**src/rtl/axil_to_reg_responder.sv**
```systemverilog
// axil_to_reg_responder
//   AXI-Lite slave that converts each read or write transaction into a single
//   register-interface request and returns the completion as an AXI-Lite B or R
//   response. Only one transaction is in flight at a time. AW and W are
//   buffered independently, so they can arrive in any order. B and R are held
//   until the master accepts them.
//
//   Optional feature: define AXIL_REG_TIMEOUT_EN to abort a reg request with
//   SLVERR once it has waited TIMEOUT_CYCLES cycles without reg_ready_i.
//
// Ports
//   clk_i, rst_i                  clock; synchronous active-high reset
//   s_aw_* / s_w_* / s_b_*        AXI-Lite write address / data / response
//   s_ar_* / s_r_*                AXI-Lite read address / data+response
//   reg_addr_o, reg_wdata_o,      reg request fields, held constant while
//   reg_wstrb_o, reg_write_o,     reg_valid_o is high
//   reg_valid_o
//   reg_rdata_i, reg_error_i,     reg completion, sampled only while
//   reg_ready_i                   reg_valid_o is high
module axil_to_reg_responder #(
  parameter int AXI_ADDR_WIDTH = 32,
  parameter int AXI_DATA_WIDTH = 32,
  parameter int TIMEOUT_CYCLES = 256,
  localparam int STRB_WIDTH    = AXI_DATA_WIDTH / 8
) (
  input  logic                      clk_i,
  input  logic                      rst_i,
  input  logic [AXI_ADDR_WIDTH-1:0] s_aw_addr_i,
  input  logic [2:0]                s_aw_prot_i,
  input  logic                      s_aw_valid_i,
  output logic                      s_aw_ready_o,
  input  logic [AXI_DATA_WIDTH-1:0] s_w_data_i,
  input  logic [STRB_WIDTH-1:0]     s_w_strb_i,
  input  logic                      s_w_valid_i,
  output logic                      s_w_ready_o,
  output logic [1:0]                s_b_resp_o,
  output logic                      s_b_valid_o,
  input  logic                      s_b_ready_i,
  input  logic [AXI_ADDR_WIDTH-1:0] s_ar_addr_i,
  input  logic [2:0]                s_ar_prot_i,
  input  logic                      s_ar_valid_i,
  output logic                      s_ar_ready_o,
  output logic [AXI_DATA_WIDTH-1:0] s_r_data_o,
  output logic [1:0]                s_r_resp_o,
  output logic                      s_r_valid_o,
  input  logic                      s_r_ready_i,
  output logic [AXI_ADDR_WIDTH-1:0] reg_addr_o,
  output logic [AXI_DATA_WIDTH-1:0] reg_wdata_o,
  output logic [STRB_WIDTH-1:0]     reg_wstrb_o,
  output logic                      reg_write_o,
  output logic                      reg_valid_o,
  input  logic [AXI_DATA_WIDTH-1:0] reg_rdata_i,
  input  logic                      reg_error_i,
  input  logic                      reg_ready_i
);

  localparam logic [1:0] RESP_OKAY   = 2'b00;
  localparam logic [1:0] RESP_SLVERR = 2'b10;

  typedef enum logic [2:0] {IDLE, REG_WR, REG_RD, WR_RSP, RD_RSP} state_t;

  state_t                    state;
  logic                      aw_full, w_full, ar_full;
  logic                      aw_rdy, w_rdy, ar_rdy;
  logic [AXI_ADDR_WIDTH-1:0] aw_addr_q, ar_addr_q;
  logic [AXI_DATA_WIDTH-1:0] w_data_q;
  logic [STRB_WIDTH-1:0]     w_strb_q;
  logic                      rr_last_wr;

  logic aw_hs, w_hs, ar_hs;
  logic aw_avail, w_avail, ar_avail;
  logic wr_go, rd_go;
  logic reg_done, reg_tmo;
  logic wr_fin, rd_fin;
  logic aw_full_n, w_full_n, ar_full_n;

  // Protection bits carry no meaning for this peripheral.
  logic unused_prot;
  assign unused_prot = ^{s_aw_prot_i, s_ar_prot_i};

  assign s_aw_ready_o = aw_rdy;
  assign s_w_ready_o  = w_rdy;
  assign s_ar_ready_o = ar_rdy;

  assign aw_hs = s_aw_valid_i & aw_rdy;
  assign w_hs  = s_w_valid_i  & w_rdy;
  assign ar_hs = s_ar_valid_i & ar_rdy;

  // A handshake happening this cycle counts as available. This lets the reg
  // request start the cycle right after the last handshake, bypassing the
  // buffer.
  assign aw_avail = aw_full | aw_hs;
  assign w_avail  = w_full  | w_hs;
  assign ar_avail = ar_full | ar_hs;

  // Round-robin: when both directions are ready, the one not served last wins.
  assign wr_go = (state == IDLE) & aw_avail & w_avail & (~ar_avail | ~rr_last_wr);
  assign rd_go = (state == IDLE) & ar_avail & ~wr_go;

  assign reg_done = reg_valid_o & reg_ready_i;

`ifdef AXIL_REG_TIMEOUT_EN
  localparam int CNT_W = $clog2(TIMEOUT_CYCLES + 1);
  logic [CNT_W-1:0] tmo_cnt;

  // Counts cycles spent with reg_valid_o high. The count is 0 in the entry
  // cycle, so expiry happens after TIMEOUT_CYCLES further cycles.
  always_ff @(posedge clk_i) begin
    if (rst_i || !reg_valid_o)
      tmo_cnt <= '0;
    else if (tmo_cnt != CNT_W'(TIMEOUT_CYCLES))
      tmo_cnt <= tmo_cnt + CNT_W'(1);
  end

  // A completion in the same cycle as expiry takes priority.
  assign reg_tmo = reg_valid_o & ~reg_ready_i & (tmo_cnt == CNT_W'(TIMEOUT_CYCLES));
`else
  assign reg_tmo = 1'b0;
`endif

  assign wr_fin = (state == REG_WR) & (reg_done | reg_tmo);
  assign rd_fin = (state == REG_RD) & (reg_done | reg_tmo);

  // Buffers are released when the reg side finishes, so the next AW/W/AR can
  // be accepted while the response phase is still running.
  assign aw_full_n = aw_avail & ~wr_fin;
  assign w_full_n  = w_avail  & ~wr_fin;
  assign ar_full_n = ar_avail & ~rd_fin;

  always_ff @(posedge clk_i) begin
    if (rst_i) begin
      state       <= IDLE;
      aw_full     <= 1'b0;
      w_full      <= 1'b0;
      ar_full     <= 1'b0;
      aw_rdy      <= 1'b0;
      w_rdy       <= 1'b0;
      ar_rdy      <= 1'b0;
      aw_addr_q   <= '0;
      ar_addr_q   <= '0;
      w_data_q    <= '0;
      w_strb_q    <= '0;
      rr_last_wr  <= 1'b0;
      reg_addr_o  <= '0;
      reg_wdata_o <= '0;
      reg_wstrb_o <= '0;
      reg_write_o <= 1'b0;
      reg_valid_o <= 1'b0;
      s_b_valid_o <= 1'b0;
      s_b_resp_o  <= RESP_OKAY;
      s_r_valid_o <= 1'b0;
      s_r_data_o  <= '0;
      s_r_resp_o  <= RESP_OKAY;
    end else begin
      aw_full <= aw_full_n;
      w_full  <= w_full_n;
      ar_full <= ar_full_n;
      aw_rdy  <= ~aw_full_n;
      w_rdy   <= ~w_full_n;
      ar_rdy  <= ~ar_full_n;

      if (aw_hs) aw_addr_q <= s_aw_addr_i;
      if (ar_hs) ar_addr_q <= s_ar_addr_i;
      if (w_hs) begin
        w_data_q <= s_w_data_i;
        w_strb_q <= s_w_strb_i;
      end

      case (state)
        IDLE: begin
          if (wr_go) begin
            state       <= REG_WR;
            reg_valid_o <= 1'b1;
            reg_write_o <= 1'b1;
            reg_addr_o  <= aw_full ? aw_addr_q : s_aw_addr_i;
            reg_wdata_o <= w_full ? w_data_q : s_w_data_i;
            reg_wstrb_o <= w_full ? w_strb_q : s_w_strb_i;
            rr_last_wr  <= 1'b1;
          end else if (rd_go) begin
            state       <= REG_RD;
            reg_valid_o <= 1'b1;
            reg_write_o <= 1'b0;
            reg_addr_o  <= ar_full ? ar_addr_q : s_ar_addr_i;
            reg_wdata_o <= '0;
            reg_wstrb_o <= '0;
            rr_last_wr  <= 1'b0;
          end
        end
        REG_WR: begin
          if (wr_fin) begin
            state       <= WR_RSP;
            reg_valid_o <= 1'b0;
            reg_write_o <= 1'b0;
            s_b_valid_o <= 1'b1;
            s_b_resp_o  <= (reg_done && !reg_error_i) ? RESP_OKAY : RESP_SLVERR;
          end
        end
        REG_RD: begin
          if (rd_fin) begin
            state       <= RD_RSP;
            reg_valid_o <= 1'b0;
            s_r_valid_o <= 1'b1;
            s_r_data_o  <= reg_done ? reg_rdata_i : '0;
            s_r_resp_o  <= (reg_done && !reg_error_i) ? RESP_OKAY : RESP_SLVERR;
          end
        end
        WR_RSP: begin
          if (s_b_ready_i) begin
            state       <= IDLE;
            s_b_valid_o <= 1'b0;
            s_b_resp_o  <= RESP_OKAY;
          end
        end
        RD_RSP: begin
          if (s_r_ready_i) begin
            state       <= IDLE;
            s_r_valid_o <= 1'b0;
            s_r_data_o  <= '0;
            s_r_resp_o  <= RESP_OKAY;
          end
        end
        default: state <= IDLE;
      endcase
    end
  end

endmodule

```
**config.mk**
```make
export PLATFORM = ihp-sg13g2
export DESIGN_NAME = axil_to_reg_responder
export DESIGN_NICKNAME = d
export VERILOG_FILES = /design/src/rtl/axil_to_reg_responder.sv
export SDC_FILE = /design/constraint.sdc
export NUM_CORES = 1
export LEC_CHECK = 0
export BUFFER_PORTS_ARGS = -buffer_cell sg13g2_buf_4
export CAP_MARGIN = 0
export CORE_UTILIZATION = 45
export CTS_BUF_LIST = sg13g2_buf_8
export DETAILED_ROUTE_END_ITERATION = 10
export PLACE_DENSITY = 0.69
export SYNTH_ARGS = -nofsm -noshare
export SYNTH_HDL_FRONTEND = slang
export SYNTH_SLANG_ARGS = --single-unit
export TNS_END_PERCENT = 50
```
**constraint.sdc**
```tcl
create_clock -name clk_i -period 1.9 [get_ports clk_i]
set_input_delay 0.19 -clock clk_i [delete_from_list [all_inputs] [get_ports clk_i]]
set_output_delay 0.19 -clock clk_i [all_outputs]
set_load 0.05 [all_outputs]
```
==> results of run 1 <==
==> area by class of cell <==
| type | count | area, sq um |
|---|---|---|
| Fill cell | 2473 | 18800 |
| Inverter | 16 | 87.1 |
| Clock buffer | 33 | 778 |
| Tie cell | 218 | 1580 |
| Sequential cell | 216 | 10600 |
| Timing Repair Buffer | 401 | 4750 |
| Multi-Input combinational cell | 901 | 8620 |
==> power groups by stage <==
stage	Combinational [mW]	Sequential [mW]	Clock (mW)
global route	1.61	6.60	2.61
global placement	1.45	6.64	0
floorplan	0.709	6.85	0
CTS	1.48	6.59	2.45
finish	1.48	6.59	2.40
detailed placement	1.47	6.65	0
==> state kept, by name, summed over array words and instances (netlist names), 3 cells and up <==
signal	count
reg_wstrb_o	4
w_data_q	32
w_strb_q	4
state	3
ar_addr_q	32
aw_addr_q	32
reg_wdata_o	32
s_r_data_o	32
reg_addr_o	32
==> per-stage QoR <==
| step | utilization (%) | std cells | area (sq um) | total power, mW | hold slack [ps] |
|---|---|---|---|---|---|
| after floorplan | - | 1472 | 22200 | 7.56 | 275 |
| after global placement | 56.7 | 1752 | 25600 | 8.09 | 284 |
| after detailed placement | 56.7 | 1752 | 25600 | 8.12 | 289 |
| after CTS | 58.4 | 1785 | 26400 | 10.5 | 65.2 |
| after global routing | 58.4 | 1785 | 26400 | 10.8 | 54.2 |
| final | 58.4 | 1785 | 26400 | 10.5 | 90.6 |
==> layer usage <==
metal	vias to the layer above	track usage, %	wire, microns
Metal5	-	0	11
Metal3	148	15.5	20400
Metal1	5298	-	-
Metal4	4	0.210	991
Metal2	4369	23.6	24600
==> cell usage after synthesis, drive strengths merged <==
| cell | count |
|---|---|
| a21o | 49 |
| a21oi | 206 |
| a221oi | 35 |
| a22oi | 22 |
| and2 | 5 |
| buf | 121 |
| dfrbpq | 216 |
| inv | 16 |
| mux2 | 32 |
| nand2 | 266 |
| nand2b | 56 |
| nand3 | 40 |
| nand3b | 3 |
| nand4 | 3 |
| nor2 | 51 |
| nor2b | 37 |
| nor3 | 49 |
| nor4 | 2 |
| o21ai | 37 |
| or2 | 4 |
| or3 | 2 |
| or4 | 2 |
| tiehi | 1 |
| tielo | 1 |
==> logic make-up after synthesis <==
| kind of cell | after synthesis |
|---|---|
| mux | 32 |
| buf+inv | 137 |
| other cells | 2 |
| simple gates | 520 |
| compound gates | 349 |
| flops | 216 |
==> worst max-delay path: stages (launching register included) <==
cell      delay [ps]
dfrbpq_1         210
nor3_1           390
buf_1            300
buf_1            230
nor2_1            80
a221oi_1         110
o21ai_1           90
==> path summary, 6_finish.rpt <==
check	endpoint	from	cells past startpoint	slack [ps]
min reg2reg	aw_addr_q[0]$_SDFFE_PP0P_	aw_addr_q[0]$_SDFFE_PP0P_	2	300
min	ar_addr_q[25]$_SDFFE_PP0P_	s_ar_addr_i[25]	3	90
max reg2reg	reg_addr_o[13]$_SDFFE_PP0P_	state[0]$_SDFFE_PP0P_	6	350
max	reg_addr_o[13]$_SDFFE_PP0P_	state[0]$_SDFFE_PP0P_	6	350
==> results_dict.tcl, run 1 <==
set metrics [dict create \
    worstPathMaxFanout 8 \
    hold_buffers 0 \
    synth_top_cell_by_area "dfrbpq_1" \
    synth_xor_area_share_pct 0 \
    tns_ps 0 \
    coreArea_sq_mm 0.0452 \
    mostFrequentLayoutCells "nand2_1 (265), buf_4 (252), dfrbpq_1 (216), tiehi (216), a21oi_1 (203)" \
    synth-simple-area-share_pct 21.6 \
    grt_pass1_wl_microns 70600 \
    grt_overflow 0 \
    die-height_microns 249 \
    cp_data_arrival_time_ps 1690 \
    wl_microns 45900 \
    ys_ff_latch 216 \
    track_usage_pct 9.62 \
    synthToLayoutAreaGrowth_pct 28.1 \
    antenna_cells 0 \
    status "finished, final reports clean" \
    synth_mux_area_share_pct 2.82 \
    ctsResizeCount 0 \
    clk_latency_ps 270 \
    nWellTaps 0 \
    worstSetupEndpointType "register" \
    cap_violations 0 \
    cts_tree "built" \
    final_common_cell "nand2_1" \
    dp_hpwl_microns 37300 \
    preCtsSetupSlack_ps 392 \
    grt_pass1_vias 10219 \
    post-route-period-util_pct 81.4 \
    antenna_found_initial 0 \
    p_switching_mw 2.12 \
    vias 9819 \
    synth_top_area_share_pct 51.3 \
    synth_comb_area_leader "simple AND/OR/NAND/NOR gates" \
    cellPowerDensity_mw_per_mm2 396 \
    setup_viol 0 \
    seq_power_share_pct 62.9 \
    finalClockSkew_ps 10.2 \
    peakVddDrop_v 0.0188 \
    start_kind "register" \
    rsz0062_at_grt "no" \
    synth_cell_types 31 \
    first_pass_iters 5 \
    crit_required_ps 2040 \
    avgViaCountPerCell 5.50 \
    ant_nets 0 \
    period_needed_ps 1550 \
    ioPinCount 258 \
    drc 0 \
    yosys_warnings 1 \
    hold_viol 0 \
    numCtsBuffers 32 \
    syn_area_sq_mm 0.0206 \
    io_buffers 249 \
    leakagePower_nw 1320 \
    fin_nets 1933 \
    root_buffer "buf_8" \
    place_congestion 0.549 \
    synth.area.top_cells "dfrbpq_1 (51%), nand2_1 (9.3%), a21oi_1 (8.9%)" \
    start_util_pct 45.6 \
    tightest_slew_ps 511 \
    slew_headroom_pct 79.6 \
    synth_compound_area_share_pct 17.4 \
    slew_violations 0 \
    drt_iter0_drc 531 \
    power.internal_mw 8.34 \
    cts_setup_buffers 0 \
    setup_ws_ps 354 \
    post_drt_wl_per_cell_microns 25.7 \
    rows 56 \
    clockPowerShare_pct 23.0 \
    ys_seq_area_share_pct 51.3 \
    synthCells 1256 \
    clkTransAtPathRegs_ps 40 \
    cts_htree_levels 2 \
    hold_class "primary input to register" \
    final_layout_size_suffix_gt1_share_pct 18.7 \
    p_comb_share_pct 14.1 \
    switching_share_pct 20.2 \
    fmax_mhz 647 \
    grt_max_degree 9 \
    clockBufferDepth 3 \
    drv_fanout 0 \
    die_width_microns 249 \
    crit_type "register to register" \
    cts_sinks 216 \
    die_area_sq_mm 0.0620 \
    avgSynthCellArea_sq_um 16.4 \
]
Note: power is estimated with default switching activity, not from simulation.
==> inputs of run 2 (changes only) <==
--- a/config.mk
+++ b/config.mk
@@ -5,12 +5,13 @@
 export SDC_FILE = /design/constraint.sdc
 export NUM_CORES = 1
 export LEC_CHECK = 0
+export ABC_AREA = 1
 export BUFFER_PORTS_ARGS = -buffer_cell sg13g2_buf_4
 export CAP_MARGIN = 0
 export CORE_UTILIZATION = 45
 export CTS_BUF_LIST = sg13g2_buf_8
 export DETAILED_ROUTE_END_ITERATION = 10
-export PLACE_DENSITY = 0.69
+export PLACE_DENSITY = 0.7
 export SYNTH_ARGS = -nofsm -noshare
 export SYNTH_HDL_FRONTEND = slang
 export SYNTH_SLANG_ARGS = --single-unit
==> constraint.sdc (replaced) <==
create_clock -name clk_i -period 1.6 [get_ports clk_i]
set_input_delay 0.16 -clock clk_i [delete_from_list [all_inputs] [get_ports clk_i]]
set_output_delay 0.16 -clock clk_i [all_outputs]
set_load 0.05 [all_outputs]
==> run 2 against run 1 <==
Clock power up 18%. Combinational power up 100%. Design area down 4.0%. Clock skew down 4.4 ps. Register-to-register slack worse by 98 ps. Critical endpoint is now reg_wdata_o[5]$_SDFFE_PP0P_. Largest cell class unchanged. Largest power group unchanged. Highest routed layer is now Metal4.
==> results_dict.tcl, run 2 <==
set metrics [dict create \
    slew_headroom_pct 88.8 \
    fin_nets 1909 \
    yosys_warnings 1 \
    clkTransAtPathRegs_ps 30 \
    wl_microns 40500 \
    period_needed_ps 1340 \
    avgSynthCellArea_sq_um 16.1 \
    avgViaCountPerCell 5.19 \
    max_stage_delay_ps 250 \
    synth_top_area_share_pct 54.7 \
    cp_data_arrival_time_ps 1490 \
    cts_tree "built" \
    clk_latency_ps 270 \
    post_drt_wl_per_cell_microns 23.0 \
    synthCells 1204 \
    ioPinCount 258 \
    synth-main-ff-cell "dfrbpq_1" \
    crit_required_ps 1750 \
    total_power_mw 14.2 \
    metal2_length_microns 20600 \
    tightest_slew_ps 281 \
    final_common_cell "buf_4" \
    finalClockSkew_ps 5.84 \
    syn_area_sq_mm 0.0193 \
    clockBufferDepth 3 \
    hold_buffers 0 \
    crit_path_cell_trace "a21oi_1 -> nor2_2 -> nand2_2 -> nor2b_2 -> buf_8 -> buf_2 -> buf_1 -> nand2_1 -> a21oi_1" \
    wl_metal4_microns 321 \
    crit_family "buffers and inverters" \
    cts_htree_levels 2 \
    hold-worst-slack_ps 55.1 \
    dp_hpwl_microns 33000 \
    grt_overflow 0 \
    crit_type "register to register" \
    grt_max_degree 9 \
    final_layout_size_suffix_gt1_share_pct 21.5 \
    worstPathMaxFanout 8 \
    coreArea_sq_mm 0.0422 \
    numCtsBuffers 32 \
    hold_viol 0 \
    die-height_microns 242 \
    fmax_mhz 744 \
    grt_pass1_vias 9589 \
    rsz0062_at_grt "no" \
    setup_viol 0 \
    synth.area.top_cells "dfrbpq_1 (55%), o21ai_1 (9.4%), a21oi_1 (9.4%)" \
    die_area_sq_mm 0.0587 \
    antenna_cells 0 \
    synth_common_cells "dfrbpq_1 (216), o21ai_1 (201), a21oi_1 (200), nand2_1 (158), inv_1 (115)" \
    track_usage_pct 9.05 \
    io_buffers 249 \
    vias 9147 \
    post-route-period-util_pct 84.0 \
    ys_ff_latch 216 \
    cts_sinks 216 \
    cap_violations 0 \
    place_congestion 0.605 \
    wl_metal3_microns 19500 \
    drv_fanout 0 \
    mostFrequentLayoutCells "buf_4 (252), dfrbpq_1 (216), tiehi (216)" \
    slew_violations 0 \
    start_kind "register" \
    stdcell_count 1761 \
    synthToLayoutAreaGrowth_pct 31.1 \
    synth_top_cell_by_area "dfrbpq_1" \
    drc 0 \
    post-place-cells 1728 \
    status "finished, final reports clean" \
    ys_seq_area_share_pct 54.7 \
    die_width_microns 242 \
    hold_class "primary input to register" \
    worst_path_most_repeated_cell "a21oi_1" \
    ctsResizeCount 0 \
    peakVddDrop_v 0.0101 \
    cts_setup_buffers 0 \
    rows 54 \
    crit_buf_inv 3 \
    synth_cell_types 27 \
    nWellTaps 0 \
    synth.most_common_cell "dfrbpq_1" \
    first_pass_iters 4 \
    tns_ps 0 \
    drt_iter0_drc 462 \
    ant_nets 0 \
    start_util_pct 45.8 \
    worstSetupEndpointType "register" \
    grt_pass1_wl_microns 62900 \
    antenna_found_initial 0 \
    leakagePower_nw 1210 \
    crit_path_top_delay_cell "dfrbpq_1" \
    cellPowerDensity_mw_per_mm2 559 \
    root_buffer "buf_8" \
]
run 2: cell count changes after synthesis, sizes merged, moves of 49 or more:
cell / previous run / this run
inv: 16 / 119
nand2: 266 / 163
a21o: 49 / 0
nor2: 51 / 109
o21ai: 37 / 201
nand2b: 56 / 3
run 2: metrics by stage:
| step | util [%] | area, sq um | worst slack (ps) |
|---|---|---|---|
| 2_1_floorplan | - | 20900 | 393 |
| 3_3_place_gp | 58.2 | 24600 | 262 |
| 3_5_place_dp | 58.2 | 24600 | 235 |
| 4_1_cts | 60.0 | 25400 | 216 |
| 5_1_grt | 60.0 | 25400 | 65.9 |
| 6_report | 60.0 | 25400 | 257 |
run 2: cells by family after synthesis:
| family | share of synthesized area, % |
|---|---|
| buf+inv | 9.44 |
| flops | 54.7 |
| other cells | 0.0750 |
| simple gates | 11.7 |
| compound gates | 24.1 |
run 2: metal layers:
layer	vias to the layer above	part of all wire [%]	GRT usage, %
Metal5	-	0	0
Metal1	5090	-	-
Metal4	0	0.79	0
Metal2	3996	51	20.9
Metal3	61	48	15.8
run 2: power breakdown:
group | switching, mW | total (mW) | internal [mW]
registers | 0.230 | 8.33 | 8.10
clock network | 1.30 | 2.82 | 1.52
logic | 1.90 | 3.01 | 1.11
run 2: cell type report:
class / count / area [sq um]
fill: 2268 / 16900
sequential: 216 / 10600
multi-input combinational: 771 / 6920
timing repair buffer: 404 / 4830
tie: 218 / 1580
clock buffer: 33 / 778
inverter: 119 / 659
run 2: path summary, 6_finish.rpt:
path	endpoint	startpoint	depth (start not counted)	slack, ps
worst max-delay path	reg_wdata_o[5]$_SDFFE_PP0P_	aw_full$_SDFF_PP0_	9	260
worst min-delay path	s_r_data_o[26]$_SDFFE_PP0P_	rst_i	2	60
worst max register to register	reg_wdata_o[5]$_SDFFE_PP0P_	aw_full$_SDFF_PP0_	9	260
worst min register to register	reg_write_o$_SDFFE_PP0P_	reg_write_o$_SDFFE_PP0P_	2	300
